===== src/rtl/block_interleaver_pkg.sv =====
// Shared definitions for the block interleaver: frame sizing, the row/column
// index maps used to build the permutation network, and parameter legality.
package block_interleaver_pkg;

   // Frame mode latched with the first byte of every frame
   typedef enum logic {
      MODE_IL  = 1'b0,
      MODE_DIL = 1'b1
   } il_mode_e;

   localparam int BYTE_BITS = 32'sd8;

   // Number of bits in one frame
   function automatic int frame_bits(input int rows, input int cols);
      return rows * cols;
   endfunction

   // Number of bytes in one frame
   function automatic int frame_bytes(input int rows, input int cols);
      return (rows * cols) / BYTE_BITS;
   endfunction

   // Interleave: bits are written row by row and read column by column
   function automatic int il_index(input int k, input int rows, input int cols);
      int r;
      int c;
      r = k / cols;
      c = k % cols;
      return (c * rows) + r;
   endfunction

   // De-interleave: exact inverse of il_index
   function automatic int dil_index(input int k, input int rows, input int cols);
      int r;
      int c;
      c = k / rows;
      r = k % rows;
      return (r * cols) + c;
   endfunction

   // Matrix must be at least 2x2 and hold a whole number of bytes
   function automatic bit params_legal(input int rows, input int cols);
      return (rows >= 32'sd2) && (cols >= 32'sd2) && (((rows * cols) % BYTE_BITS) == 32'sd0);
   endfunction

endpackage


===== src/rtl/block_interleaver_perm.sv =====
// Combinational ROWS x COLS permutation network. Bit k of the received frame
// sits at a[N-1-k]; output position j is driven onto p[N-1-j].
module block_interleaver_perm
   import block_interleaver_pkg::*;
#(
   parameter  int ROWS = 8,
   parameter  int COLS = 8,
   localparam int N    = ROWS * COLS
)(
   input  logic [N-1:0] a,
   input  logic         mode,
   output logic [N-1:0] p
);

   logic [N-1:0] il_s;
   logic [N-1:0] dil_s;

   for (genvar k = 0; k < N; k++) begin : g_bit
      assign il_s[N-1-il_index(k, ROWS, COLS)]   = a[N-1-k];
      assign dil_s[N-1-dil_index(k, ROWS, COLS)] = a[N-1-k];
   end

   // Select the forward or inverse mapping for this frame
   always_comb begin
      p = il_s;
      if (il_mode_e'(mode) == MODE_DIL) begin
         p = dil_s;
      end else begin
         p = il_s;
      end
   end

endmodule


===== src/rtl/block_interleaver.sv =====
// Block interleaver/de-interleaver top: byte assembly register A feeding a
// valid/ready output register B through the permutation network.
// Optional feature macro: BLOCK_INTERLEAVER_RAW_OUT_EN adds o_Raw_Frame, the
// un-permuted frame captured alongside o_Frame.
module block_interleaver
   import block_interleaver_pkg::*;
#(
   parameter  int ROWS = 8,
   parameter  int COLS = 8,
   localparam int N    = frame_bits(ROWS, COLS),
   localparam int NB   = frame_bytes(ROWS, COLS)
)(
   input  logic         clk,
   input  logic         rst,
   input  logic [7:0]   i_Byte,
   input  logic         i_Byte_Valid,
   input  logic         i_Deinterleave,
   input  logic         i_Frame_Abort,
   output logic [N-1:0] o_Frame,
   output logic         o_Frame_Valid,
   input  logic         i_Frame_Ready,
   output logic         o_Frame_Mode,
   output logic         o_Overflow
`ifdef BLOCK_INTERLEAVER_RAW_OUT_EN
   ,
   output logic [N-1:0] o_Raw_Frame
`endif
);

   localparam int CNT_W = (NB > 1) ? $clog2(NB) : 1;

   if (!params_legal(ROWS, COLS)) begin : g_param_check
      $error("block_interleaver: ROWS and COLS must be >= 2 and ROWS*COLS a multiple of 8");
   end

   // Assembly stage A
   logic [N-1:0]     a_r;
   logic [CNT_W-1:0] cnt_r;
   logic             full_r;
   logic             amode_r;

   logic [N-1:0]     a_nxt_s;
   logic [N-1:0]     shift_s;
   logic [CNT_W-1:0] cnt_nxt_s;
   logic             full_nxt_s;
   logic             mode_nxt_s;

   logic             b_free_s;
   logic             xfer_full_s;
   logic             abort_s;
   logic             take_s;
   logic             drop_s;
   logic             fast_s;
   logic             load_b_s;
   logic [N-1:0]     perm_in_s;
   logic             perm_mode_s;
   logic [N-1:0]     perm_out_s;

   block_interleaver_perm #(
      .ROWS (ROWS),
      .COLS (COLS)
   ) u_perm (
      .a    (perm_in_s),
      .mode (perm_mode_s),
      .p    (perm_out_s)
   );

   // Next-state of A and the A->B hand-off; a frame completed this cycle goes
   // straight to B when B is free so the output lags the last byte by one edge
   always_comb begin
      b_free_s    = ~o_Frame_Valid | i_Frame_Ready;
      xfer_full_s = full_r & b_free_s;
      abort_s     = i_Frame_Abort & ~full_r;
      take_s      = i_Byte_Valid & ~abort_s & (~full_r | xfer_full_s);
      drop_s      = i_Byte_Valid & ~abort_s & ~take_s;

      a_nxt_s     = a_r;
      shift_s     = {N{1'b0}};
      cnt_nxt_s   = cnt_r;
      full_nxt_s  = full_r;
      mode_nxt_s  = amode_r;

      // A full frame moving to B frees A for a byte arriving in the same cycle
      if (xfer_full_s) begin
         a_nxt_s    = {N{1'b0}};
         cnt_nxt_s  = {CNT_W{1'b0}};
         full_nxt_s = 1'b0;
      end else begin
         a_nxt_s    = a_r;
      end

      if (abort_s) begin
         a_nxt_s   = {N{1'b0}};
         cnt_nxt_s = {CNT_W{1'b0}};
      end else if (take_s) begin
         shift_s      = a_nxt_s << 4'd8;
         shift_s[7:0] = i_Byte;
         a_nxt_s      = shift_s;
         if (cnt_nxt_s == {CNT_W{1'b0}}) begin
            mode_nxt_s = i_Deinterleave;
         end else begin
            mode_nxt_s = amode_r;
         end
         if (cnt_nxt_s == CNT_W'(NB - 1)) begin
            cnt_nxt_s  = {CNT_W{1'b0}};
            full_nxt_s = 1'b1;
         end else begin
            cnt_nxt_s  = cnt_nxt_s + CNT_W'(1);
         end
      end else begin
         cnt_nxt_s = cnt_nxt_s;
      end

      fast_s      = full_nxt_s & ~xfer_full_s & b_free_s;
      load_b_s    = xfer_full_s | fast_s;
      perm_in_s   = xfer_full_s ? a_r : a_nxt_s;
      perm_mode_s = xfer_full_s ? amode_r : mode_nxt_s;

      // A frame completed and forwarded in the same cycle leaves A empty
      if (fast_s) begin
         a_nxt_s    = {N{1'b0}};
         cnt_nxt_s  = {CNT_W{1'b0}};
         full_nxt_s = 1'b0;
      end else begin
         full_nxt_s = full_nxt_s;
      end
   end

   // Assembly register A, its byte counter, full flag and latched mode
   always_ff @(posedge clk or posedge rst) begin
      if (rst) begin
         a_r     <= {N{1'b0}};
         cnt_r   <= {CNT_W{1'b0}};
         full_r  <= 1'b0;
         amode_r <= 1'b0;
      end else begin
         a_r     <= a_nxt_s;
         cnt_r   <= cnt_nxt_s;
         full_r  <= full_nxt_s;
         amode_r <= mode_nxt_s;
      end
   end

   // Output register B: load on hand-off, drop valid when consumed with nothing pending
   always_ff @(posedge clk or posedge rst) begin
      if (rst) begin
         o_Frame       <= {N{1'b0}};
         o_Frame_Valid <= 1'b0;
         o_Frame_Mode  <= 1'b0;
      end else if (load_b_s) begin
         o_Frame       <= perm_out_s;
         o_Frame_Valid <= 1'b1;
         o_Frame_Mode  <= perm_mode_s;
      end else if (o_Frame_Valid & i_Frame_Ready) begin
         o_Frame_Valid <= 1'b0;
      end
   end

`ifdef BLOCK_INTERLEAVER_RAW_OUT_EN
   // Un-permuted copy of the frame, captured on the same edge as o_Frame
   always_ff @(posedge clk or posedge rst) begin
      if (rst) begin
         o_Raw_Frame <= {N{1'b0}};
      end else if (load_b_s) begin
         o_Raw_Frame <= perm_in_s;
      end
   end
`endif

   // Sticky overflow flag, set whenever a byte finds A full and blocked
   always_ff @(posedge clk or posedge rst) begin
      if (rst) begin
         o_Overflow <= 1'b0;
      end else if (drop_s) begin
         o_Overflow <= 1'b1;
      end
   end

endmodule


===== config.mk =====
export PLATFORM = asap7
export DESIGN_NAME = block_interleaver
export DESIGN_NICKNAME = d
export VERILOG_FILES = /design/src/rtl/block_interleaver_pkg.sv /design/src/rtl/block_interleaver_perm.sv /design/src/rtl/block_interleaver.sv
export SDC_FILE = /design/constraint.sdc
export NUM_CORES = 1
export LEC_CHECK = 0
export ABC_AREA = 0
export BUFFER_PORTS_ARGS = -buffer_cell BUFx2_ASAP7_75t_R
export CELL_PAD_IN_SITES_DETAIL_PLACEMENT = 2
export CELL_PAD_IN_SITES_GLOBAL_PLACEMENT = 2
export CORE_AREA = 1 1 16.1 16.3
export CORNER = BC
export CTS_CLUSTER_SIZE = 25
export DETAILED_ROUTE_END_ITERATION = 16
export DIE_AREA = 0 0 17.1 17.3
export GPL_ROUTABILITY_DRIVEN = 0
export PLACE_DENSITY_LB_ADDON = 0.1
export SETUP_SLACK_MARGIN = 5.0
export SLEW_MARGIN = 20
export SYNTH_ARGS = -nofsm -noshare
export SYNTH_HDL_FRONTEND = slang
export SYNTH_SLANG_ARGS = --single-unit

===== constraint.sdc =====
# times in ps, capacitances in fF
create_clock -name clk -period 650 [get_ports clk]
set_clock_uncertainty 5 [all_clocks]
set_input_delay 130 -clock clk [delete_from_list [all_inputs] [get_ports clk]]
set_output_delay 130 -clock clk [all_outputs]
set_load 0.5 [all_outputs]

# After elaboration in Yosys (flattened, before gate mapping)
# Index checks and enable logic that the tools add are counted.
[word_totals]
out_inout_bits = 67
regBits = 136
in_bits = 14
[op_classes]
n_addsub = 1
reduce_logical = 2
eq_ne = 1
bitwise_logic = 16
muxes = 21
[ops]
columns = ["op", "n"]
rows = [
  ["64-bit 2-to-1 mux", 5],
  ["3-bit 2-to-1 mux", 5],
  ["1-bit 2-to-1 mux", 11],
  ["1-bit bitwise AND", 8],
  ["1-bit NOT", 5],
  ["3-bit by 1-bit adder with 3-bit output (second input constant)", 1],
  ["3-bit == test (second input constant)", 1],
  ["3-bit zero test", 1],
  ["1-bit bitwise OR", 3],
  ["2-bit nonzero test", 1],
]

# Longest topological paths before layout
# Gate-level depths: netlist of run 1.
[logic_depth]
word_depth = 12
ltp_mapped = 7
depth_no_buf = 4

# Hierarchy
# Synthesis of run 1 repeated with hierarchy kept, for this count alone.
[hier_totals]
cells_unflattened = 756
area_unflattened_um2 = 107.790
[by_module_without_submodules]
columns = ["mod", "cells_each", "area_each_um2", "n_inst", "seq_area_each_um2"]
rows = [
  ["block_interleaver", 692, 103.124, 1, 51.555],
  ["block_interleaver_perm", 64, 4.666, 1, 0.000],
]

# Worst setup path after synthesis of run 1
# No wires, ideal clock.
[synth_timing]
path_kind = "input-to-reg"
startpoint = "input i_Frame_Ready"
endpoint = "register o_Frame[2]"
t_arrival_ps = 245.8
n_path_buf = 3
slack_ps = 383.7
setup_ps = 15.5
cell_stages = 6
cell_sequence = "OR2x2 > BUFx3 > BUFx2 > BUFx2 > OA211x2 > AOI22x1"
[synth_between]
elab_chain_cells = 10
[synth_lines]
columns = ["item", "line_no", "text"]
rows = [
  ["start, declared", "block_interleaver.sv:21", "input logic i_Frame_Ready,"],
  ["1-bit bitwise OR *", "block_interleaver.sv:71", "b_free_s = ~o_Frame_Valid | i_Frame_Ready;"],
  ["1-bit bitwise AND", "block_interleaver.sv:72", "xfer_full_s = full_r & b_free_s;"],
  ["3-bit 2-to-1 mux", "block_interleaver.sv:84", "if (xfer_full_s) begin"],
  ["3-bit == test", "block_interleaver.sv:104", "if (cnt_nxt_s == CNT_W'(NB - 1)) begin"],
  ["1-bit 2-to-1 mux", "block_interleaver.sv:104", ""],
  ["1-bit 2-to-1 mux", "block_interleaver.sv:95", "end else if (take_s) begin"],
  ["1-bit 2-to-1 mux", "block_interleaver.sv:92", "if (abort_s) begin"],
  ["1-bit bitwise AND (2 in series)", "block_interleaver.sv:114", "fast_s = full_nxt_s & ~xfer_full_s & b_free_s;"],
  ["1-bit bitwise OR", "block_interleaver.sv:115", "load_b_s = xfer_full_s | fast_s;"],
  ["end signal, assigned", "block_interleaver.sv:147", "o_Frame <= {N{1'b0}};"],
  ["end signal, assigned", "block_interleaver.sv:151", "o_Frame <= perm_out_s;"],
  ["end, declared", "block_interleaver.sv:19", "output logic [N-1:0] o_Frame,"],
]
# Mark *: on every way between the ends. The rest lies on a longest branch, timed or not.
# A chain may end at the register's enable or synchronous reset.

# Worst setup path after layout of run 1
[layout_timing]
startpoint = "input i_Byte_Valid"
endpoint = "register o_Frame[8]"
[layout_between]
elab_chain_cells = 7
[layout_lines]
columns = ["item", "line_no", "text"]
rows = [
  ["start, declared", "block_interleaver.sv:16", "input logic i_Byte_Valid,"],
  ["1-bit bitwise AND * (2 in series)", "block_interleaver.sv:74", "take_s = i_Byte_Valid & ~abort_s & (~full_r | xfer_full_s);"],
  ["1-bit 2-to-1 mux", "block_interleaver.sv:95", ""],
  ["1-bit 2-to-1 mux", "block_interleaver.sv:92", ""],
  ["1-bit bitwise AND (2 in series)", "block_interleaver.sv:114", ""],
  ["1-bit bitwise OR", "block_interleaver.sv:115", ""],
]
# Marked as above.

==> results of run 1 <==
[metal layers]
metal	routed length [microns]	vias to the layer above	track usage (%)
M1	-	2467	-
M2	952	4158	23.14
M3	1262	404	21.41
M4	176	61	2.058
M5	55	0	2.223
M6	0	0	0
M7	0	-	0
[cell type report]
cell class | count | area [sq um] | share of cell area, %
flip-flops and latches | 136 | 51.55 | 44.11
multi-input cells | 354 | 39.93 | 34.17
repair buffers | 85 | 6.561 | 5.614
tie cells | 136 | 5.949 | 5.090
clock buffers | 24 | 4.768 | 4.079
inverters | 94 | 4.155 | 3.555
well taps | 112 | 3.266 | 2.794
clock inverters | 8 | 0.6853 | 0.5863
[state kept, by name (all words and copies together), names as in the netlist]
| name | count |
|---|---|
| a_r | 64 |
| full_r | 1 |
| cnt_r | 3 |
| o_Frame | 64 |
| o_Overflow | 1 |
| o_Frame_Valid | 1 |
| amode_r | 1 |
| o_Frame_Mode | 1 |
[layout by cell type, fill, tap and decap left out, types with 20 or more instances in the layout]
cell,count
AND3x1,22
AO21x1,36
AOI22x1,38
BUFx2,80
DFFASRHQNx1,136
INVx1,92
NAND2x1,20
NOR2x1,41
OA211x2,56
OA22x2,38
TIEHIx1,136
[through the flow]
stage | cell area, sq um | util [%] | setup slack, ps
global route | 116.9 | 51.31 | 247.6
global placement | 111.1 | 48.77 | 208.1
finish | 116.9 | 51.31 | 249.2
detailed placement | 111.1 | 48.77 | 205.6
CTS | 116.6 | 51.16 | 263.1
floorplan | 106.1 | - | 261.4
[logic make-up after synthesis]
family	share of synthesized area, %
other	0.04366
DFF	51.46
and+or+nand+nor	11.99
xor gates and xnor gates	0.1601
AOI/OAI and AO/OA	27.58
buffers and inverters	8.761
[report_power, final]
part           switching (W)  internal, W  total (W)
Sequential        0.00000443     0.000219   0.000223
Clock               0.000134     0.000210   0.000345
Combinational      0.0000337    0.0000171  0.0000509
Total               0.000172     0.000446   0.000619
[critical path: stages]
cell and delay, ps:
BUFx2 32, AND2x4 30, AO31x2 58, NAND2x2 86, BUFx6f 38, AO221x1 27
[final timing paths]
kind,cells after the start,startpoint,endpoint
worst max-delay path,6,i_Byte_Valid,o_Frame[8]
worst min-delay path,1,o_Frame[17],o_Frame[17]
worst max register to register,5,full_r,o_Frame[8]
worst min register to register,1,o_Frame[17],o_Frame[17]
max in group asynchronous,3,rst,o_Frame[35]
min in group asynchronous,2,rst,o_Frame[31]
==> impl_metrics.json, run 1 <==
{
  "required_ps": 688,
  "wirelength_microns": 2445,
  "drc": 0,
  "clock_sinks": 136,
  "initial_core_util_pct": 43.98,
  "grt_pass1_vias": 6919,
  "final.fill_count": 1453,
  "yosysTopAreaCell": "DFFASRHQNx1",
  "die_x_microns": 17.10,
  "vdd_drop_max_uv": 1630,
  "clkSlewWorstSetupHoldPaths_ps": 12,
  "numCtsBuffers": 17,
  "post-route-period-util_pct": 61.67,
  "worst-setup-path-type": "in -> reg",
  "cp_max_fo": 58,
  "post-cts-setup-buffers": 0,
  "dr.pass1.iters": 4,
  "clock.fmax_ghz": 2.495,
  "yosys-top-cells-area": "DFFASRHQNx1 51%, OA211x2 6.5%, AOI22x1 5.5%, OA22x2 5.5%, INVx1 4.1%",
  "dieArea_sq_um": 295.8,
  "areaGrowthSynthToFinish_pct": 16.66,
  "post-dp-hpwl_microns": 1564,
  "grt_pass1_wl_microns": 3813,
  "syn-mean-instance-area_sq_um": 0.1563,
  "dp.cells": 916,
  "synth.cell_area_sq_um": 100.2,
  "synth_cells": 641,
  "p_total_w": 0.0006188,
  "synth_cell_types": 33,
  "ios": 81,
  "period_needed_ps": 400.8,
  "yosys-top-cells-count": "136 x DFFASRHQNx1, 93 x INVx1, 56 x OA211x2, 41 x NOR2x1, 39 x BUFx2",
  "post_drt_wl_per_cell_microns": 2.576,
  "cts_tree": "done",
  "cts_buffer_depth": 2,
  "status": "finished, final reports clean",
  "critPathLaunchType": "input pin",
  "synthArstFlopShare_pct": 100.0,
  "power_density_nw_per_um2": 5295,
  "whs_ps": 33.47,
  "die_y_microns": 17.30,
  "postCtsHoldBufs": 0,
  "yosys.area.top_type_share_pct": 51.46,
  "leakagePower_nw": 62.37,
  "core_sq_um": 227.8,
  "grt-ovfl-total": 0,
  "slew_viol_final": 0,
  "ctsResizeCount": 0,
  "worstPathArrival_ps": 439,
  "grt.total_usage_pct": 10.03,
  "ys_seq_area_share_pct": 51.46,
  "numPortBuffers": 80,
  "setup-tns-final_ps": 0,
  "finalHoldViolCount": 0,
  "dominantRegCellSynth": "DFFASRHQNx1",
  "drive_gt1_share_pct": 30.70,
  "cp-end-kind": "flop",
  "hold_path_class": "reg -> reg",
  "via_per_inst": 7.471,
  "drtAntennaViolNets": 0,
  "stdcell_count": 949,
  "relSlewSlack_pct": 26.83,
  "regToRegSetupSlack_ps": 265,
  "worstSkewPairLatency_ps": 63,
  "yosysMostFrequentCell": "DFFASRHQNx1",
  "tightest_slew_ps": 234.1,
  "n_antenna_cell": 0,
  "drt_iter0_markers": 173,
  "rows": 56,
  "rsz0062_at_grt": "false",
  "clockRootBuffer": "BUFx4",
  "cap_violations": 0,
  "yosysWarnings": 1,
  "setup_violations": 0,
  "nets": 838,
  "grt_max_degree": 87,
  "vias": 7090,
  "synth_seq_cells": 136,
  "htreeDepth": 4
}
No activity file was read; power rests on OpenSTA's default activity.
==> run 2, diff against run 1 <==
--- a/config.mk
+++ b/config.mk
@@ -5,15 +5,15 @@
 export SDC_FILE = /design/constraint.sdc
 export NUM_CORES = 1
 export LEC_CHECK = 0
-export ABC_AREA = 0
+export ABC_AREA = 1
 export BUFFER_PORTS_ARGS = -buffer_cell BUFx2_ASAP7_75t_R
 export CELL_PAD_IN_SITES_DETAIL_PLACEMENT = 2
 export CELL_PAD_IN_SITES_GLOBAL_PLACEMENT = 2
-export CORE_AREA = 1 1 16.1 16.3
+export CORE_AREA = 1 1 18.9 19.1
 export CORNER = BC
 export CTS_CLUSTER_SIZE = 25
 export DETAILED_ROUTE_END_ITERATION = 16
-export DIE_AREA = 0 0 17.1 17.3
+export DIE_AREA = 0 0 19.9 20.1
 export GPL_ROUTABILITY_DRIVEN = 0
 export PLACE_DENSITY_LB_ADDON = 0.1
 export SETUP_SLACK_MARGIN = 5.0
==> constraint.sdc (replaced) <==
# times in ps, capacitances in fF
create_clock -name clk -period 340 [get_ports clk]
set_clock_uncertainty 5 [all_clocks]
set_input_delay 68 -clock clk [delete_from_list [all_inputs] [get_ports clk]]
set_output_delay 68 -clock clk [all_outputs]
set_load 0.5 [all_outputs]
==> run 2 against run 1 <==
- non-clock buffer count up 25
- core utilization down 9.5 points
- die area up 35%
- synthesized area up 14%
- clock power up 79%
- sequential power up 90%
- critical endpoint is now o_Frame[61]
==> impl_metrics.json, run 2 <==
{
  "drt_iter0_markers": 142,
  "dr.pass1.iters": 3,
  "vias": 7768,
  "rsz0062_at_grt": "false",
  "die_x_microns": 19.90,
  "status": "finished, final reports clean",
  "ctsResizeCount": 0,
  "cp_max_fo": 12,
  "leakagePower_nw": 64.77,
  "cts_buffer_depth": 2,
  "numCtsBuffers": 17,
  "power_density_nw_per_um2": 8955,
  "vdd_drop_max_uv": 3422,
  "hold_path_class": "in -> async",
  "period_needed_ps": 263.2,
  "synth_cell_types": 22,
  "crit_start": "full_r",
  "yosys-top-cells-area": "DFFASRHQNx1 45%, NOR2x1 13%, AOI21x1 10%, INVx1 5.3%, NAND2x1 4.4%",
  "rows": 66,
  "cts_tree": "done",
  "post-cts-setup-buffers": 0,
  "die_y_microns": 20.10,
  "clkSlewWorstSetupHoldPaths_ps": 13,
  "drive_gt1_share_pct": 19.21,
  "worstPathArrival_ps": 304,
  "synth_cells": 847,
  "postCtsHoldBufs": 0,
  "numPortBuffers": 80,
  "clock.fmax_ghz": 3.800,
  "n_antenna_cell": 0,
  "core_sq_um": 318.5,
  "worst-setup-path-type": "reg -> reg",
  "required_ps": 380,
  "grt_pass1_wl_microns": 3996,
  "p_total_w": 0.001191,
  "reg.largest.list": "a_r (64), o_Frame (64), cnt_r (3)",
  "finalHoldViolCount": 0,
  "synth_seq_cells": 136,
  "grt_max_degree": 56,
  "tightest_slew_ps": 171.4,
  "regToRegSetupSlack_ps": 77,
  "post-route-period-util_pct": 77.41,
  "final_common_cell": "NOR2x1",
  "critPathLaunchType": "flop",
  "htreeDepth": 4,
  "drtAntennaViolNets": 0,
  "ys_seq_area_share_pct": 45.33,
  "grt-ovfl-total": 0,
  "post-dp-hpwl_microns": 1699,
  "grt.total_usage_pct": 7.943,
  "initial_core_util_pct": 35.71,
  "dominantRegCellSynth": "DFFASRHQNx1",
  "clock_sinks": 136,
  "synth.cell_area_sq_um": 113.7,
  "post_drt_wl_per_cell_microns": 2.115,
  "syn-mean-instance-area_sq_um": 0.1343,
  "wirelength_microns": 2536,
  "yosysTopAreaCell": "DFFASRHQNx1",
  "reg2reg_depth": 7,
  "worstSkewPairLatency_ps": 63,
  "relSlewSlack_pct": 46.43,
  "setup_violations": 0,
  "ios": 81,
  "setup-tns-final_ps": 0,
  "via_per_inst": 6.479,
  "dieArea_sq_um": 400.0,
  "final.fill_count": 2049,
  "areaGrowthSynthToFinish_pct": 16.96,
  "yosys.area.top_type_share_pct": 45.33,
  "cp-end-kind": "flop",
  "final_cell_mix": "168 x NOR2x1, 136 x INVx1, 136 x DFFASRHQNx1, 136 x TIEHIx1, 102 x AOI21x1",
  "yosys-top-cells-count": "168 x NOR2x1, 137 x INVx1, 136 x DFFASRHQNx1, 102 x AOI21x1, 57 x NAND2x1",
  "yosysMostFrequentCell": "NOR2x1",
  "slew_viol_final": 0,
  "reg2reg_to": "o_Frame[61]",
  "grt_pass1_vias": 7601,
  "synthArstFlopShare_pct": 100.0,
  "drc": 0,
  "cap_violations": 0,
  "nets": 1068,
  "clockRootBuffer": "BUFx4",
  "yosysWarnings": 1,
  "r2r_start": "full_r"
}
==> run 2: cell count changes after synthesis, moves of 9 or more <==
cell	delta
AO21x1	-18
AOI21x1	+92
OA22x2	-38
NOR3x1	+9
NAND2x1	+37
AOI22x1	-38
OA21x2	+24
INVx1	+44
OR3x1	-9
NOR2x1	+127
AND4x1	+23
OA211x2	-56
OAI21x1	+23
==> run 2: power by group <==
group / switching [W] / total (W) / internal [W]
sequential: 0.0000115 / 0.000424 / 0.000412
clock: 0.000260 / 0.000617 / 0.000357
combinational: 0.0000977 / 0.000150 / 0.0000527
==> run 2: worst max-delay path by stage <==
stage               cells past startpoint  slack [ps]          end
floorplan                               1          13       a_r[0]
global placement                        8          68  o_Frame[61]
detailed placement                     10          66      a_r[34]
CTS                                     8          75   o_Frame[7]
global route                            7          66  o_Frame[38]
finish                                  7          77  o_Frame[61]
==> run 2: area by class of cell <==
class	count	area [sq um]	share of cell area (%)
well taps	132	3.849	2.893
multi-input cells	515	51.66	38.83
clock inverters	9	0.7873	0.5918
clock buffers	23	4.228	3.178
flip-flops and latches	136	51.55	38.75
repair buffers	110	8.923	6.708
inverters	138	6.080	4.570
tie cells	136	5.949	4.472
==> run 2: logic make-up after synthesis <==
group | synth area share, %
and+or+nand+nor | 26.14
AOI/OAI and AO/OA | 19.28
buffers and inverters | 9.217
DFF | 45.33
other | 0.03846
==> run 2: per-stage QoR <==
stage | util (%) | cell area (sq um) | setup WS [ps] | std cells | hold slack, ps
2_1_floorplan | - | 119.6 | 13.35 | 982 | 31.89
4_1_cts | 41.77 | 133.0 | 75.42 | 1199 | 14.73
6_report | 41.77 | 133.0 | 76.81 | 1199 | 14.81
5_1_grt | 41.77 | 133.0 | 66.07 | 1199 | 12.42
3_3_place_gp | 40.19 | 128.0 | 68.20 | 1167 | 33.10
3_5_place_dp | 40.19 | 128.0 | 66.18 | 1167 | 33.18
==> run 2: layer usage <==
metal	up-vias	wire, microns	GRT usage (%)
M4	50	136	1.947
M5	0	44	1.697
M1	2949	-	-
M7	-	0	0
M2	4513	1100	19.37
M3	256	1254	15.82
M6	0	0	0
==> run 2: critical path, stage by stage (launching register included) <==
cell and delay, ps:
DFFASRHQNx1 64, INVx1 30, AOI21x1 29, INVx1 31, BUFx3 34, AOI21x1 16
AO21x1 21, OAI21x1 10
==> run 3, diff against run 2 <==
--- a/config.mk
+++ b/config.mk
@@ -9,11 +9,11 @@
 export BUFFER_PORTS_ARGS = -buffer_cell BUFx2_ASAP7_75t_R
 export CELL_PAD_IN_SITES_DETAIL_PLACEMENT = 2
 export CELL_PAD_IN_SITES_GLOBAL_PLACEMENT = 2
-export CORE_AREA = 1 1 18.9 19.1
+export CORE_AREA = 1 1 18 18.2
 export CORNER = BC
 export CTS_CLUSTER_SIZE = 25
 export DETAILED_ROUTE_END_ITERATION = 16
-export DIE_AREA = 0 0 19.9 20.1
+export DIE_AREA = 0 0 19 19.2
 export GPL_ROUTABILITY_DRIVEN = 0
 export PLACE_DENSITY_LB_ADDON = 0.1
 export SETUP_SLACK_MARGIN = 5.0
==> constraint.sdc (replaced) <==
# times in ps, capacitances in fF
create_clock -name clk -period 245 [get_ports clk]
set_clock_uncertainty 5 [all_clocks]
set_input_delay 49 -clock clk [delete_from_list [all_inputs] [get_ports clk]]
set_output_delay 49 -clock clk [all_outputs]
set_load 0.5 [all_outputs]
==> run 3 against run 2 <==
- sequential share of layout area decreased by 0.81 points
- flip-flop and latch count unchanged
- final area rose by 2.1%
- setup slack got worse by 64 ps
- sequential power is 39% higher
- power up 41%
- via count is 1.9% higher
- highest routed layer unchanged
- critical endpoint is now o_Frame[34]
- clock power rose by 42%
- global-route usage up 0.94 points
==> impl_metrics.json, run 3 (same netlist as run 2, synthesis figures left out) <==
{
  "dieArea_sq_um": 364.8,
  "numCtsBuffers": 17,
  "initial_core_util_pct": 39.43,
  "status": "finished, final reports clean",
  "setup-tns-final_ps": 0,
  "vdd_drop_max_uv": 4681,
  "grt.total_usage_pct": 8.884,
  "drc": 0,
  "rows": 63,
  "relSlewSlack_pct": 59.84,
  "clock_sinks": 136,
  "areaGrowthSynthToFinish_pct": 19.45,
  "ios": 81,
  "required_ps": 288,
  "final_common_cell": "NOR2x1",
  "drtAntennaViolNets": 0,
  "post_drt_wl_per_cell_microns": 2.112,
  "setup_violations": 0,
  "p_total_w": 0.001682,
  "via_per_inst": 6.512,
  "reg2reg_depth": 7,
  "dp.cells": 1178,
  "grt-ovfl-total": 0,
  "wirelength_microns": 2568,
  "dr.pass1.iters": 4,
  "worst_slack_ps": 12.57,
  "nets": 1092,
  "power_density_nw_per_um2": 12380,
  "tightest_slew_ps": 128.5,
  "post-route-period-util_pct": 94.87,
  "grt_max_degree": 56,
  "period_needed_ps": 232.4,
  "drt_iter0_markers": 160,
  "cp_max_fo": 38,
  "vias": 7919,
  "clkSlewWorstSetupHoldPaths_ps": 15,
  "reg2reg_to": "o_Frame[34]",
  "grt_pass1_wl_microns": 4079,
  "cap_violations": 0,
  "clock.fmax_ghz": 4.302,
  "numPortBuffers": 80,
  "cp-end-kind": "flop",
  "worstPathArrival_ps": 275,
  "drive_gt1_share_pct": 20.92,
  "stdcell_area_sq_um": 135.9,
  "critPathLaunchType": "flop",
  "htreeDepth": 4,
  "worstSkewPairLatency_ps": 64,
  "grt_pass1_vias": 7808,
  "final_cell_mix": "168 x NOR2x1, 136 x INVx1, 136 x DFFASRHQNx1, 136 x TIEHIx1, 102 x AOI21x1",
  "n_antenna_cell": 0,
  "die_y_microns": 19.20,
  "hold_path_class": "in -> async",
  "clockRootBuffer": "BUFx4",
  "crit_start": "full_r",
  "regToRegSetupSlack_ps": 13,
  "die_x_microns": 19,
  "cts_tree": "done",
  "cts_buffer_depth": 2,
  "finalHoldViolCount": 0,
  "slew_viol_final": 0,
  "r2r_start": "full_r",
  "core_sq_um": 288.4,
  "reg.largest.list": "a_r (64), o_Frame (64), cnt_r (3)",
  "post_dp_cell_area_sq_um": 130.0,
  "worst-setup-path-type": "reg -> reg",
  "dpl_worst_slack_ps": 9.952,
  "post-dp-hpwl_microns": 1748,
  "stdcell_count": 1216,
  "rsz0062_at_grt": "false",
  "leakagePower_nw": 68.62
}
[run 3: changes by cell type in the layout (fill, tap and decap cells not counted), sizes merged]
cell	previous run	this run
BUF	133	156
[run 3: cell type report]
cell class	count	area [sq um]
Clock inverter	9	0.7727
Fill cell	1954	152.6
Inverter	138	6.080
Multi-Input combinational cell	515	51.66
Sequential cell	136	51.55
Tap cell	126	3.674
Tie cell	136	5.949
Timing Repair Buffer	134	11.85
Clock buffer	22	4.316
[run 3: timing repair]
action | in CTS | in global routing
setup buffers | 0 | 6
hold buffers | 1 | 0
resized for setup | 0 | 1
setup endpoints to repair | 0 | 47
endpoints found under the hold margin | 21 | 0
[run 3: layer usage]
| layer | wire length, microns | global-route usage (%) |
|---|---|---|
| M6 | 0 | 0 |
| M7 | 0 | 0 |
| M3 | 1252 | 18.05 |
| M5 | 46 | 1.862 |
| M4 | 132 | 2.135 |
| M2 | 1136 | 21.37 |
[run 3: worst max-delay path by stage]
stage / to / slack (ps) / cells after the start
after detailed placement: a_r[48] / 10 / 9
after global placement: a_r[57] / 14 / 9
final: o_Frame[34] / 13 / 7
after CTS: a_r[61] / 13 / 9
after floorplan: o_Frame[14] / 15 / 9
after global routing: o_Frame[26] / 5 / 7
[run 3: critical path, cell delays in order, from the launching register on]
cell	delay (ps)
DFFASRHQNx1	53
INVx1	25
AOI21x1	24
NOR2x1	15
BUFx6f	30
AOI21x1	18
OA21x2	18
AOI21x1	8
[run 3: metrics by stage]
step	util, %	hold slack, ps
after floorplan	-	31.89
after global placement	45.08	33.18
after detailed placement	45.08	33.19
after CTS	46.87	3.271
after global routing	47.10	2.595
final	47.10	5.760
[run 3: where the power goes]
part / leakage (nW) / internal, W / switching (W)
clock network: 4.66 / 0.000512 / 0.000366
registers: 14.5 / 0.000572 / 0.0000164
logic: 49.5 / 0.0000772 / 0.000138
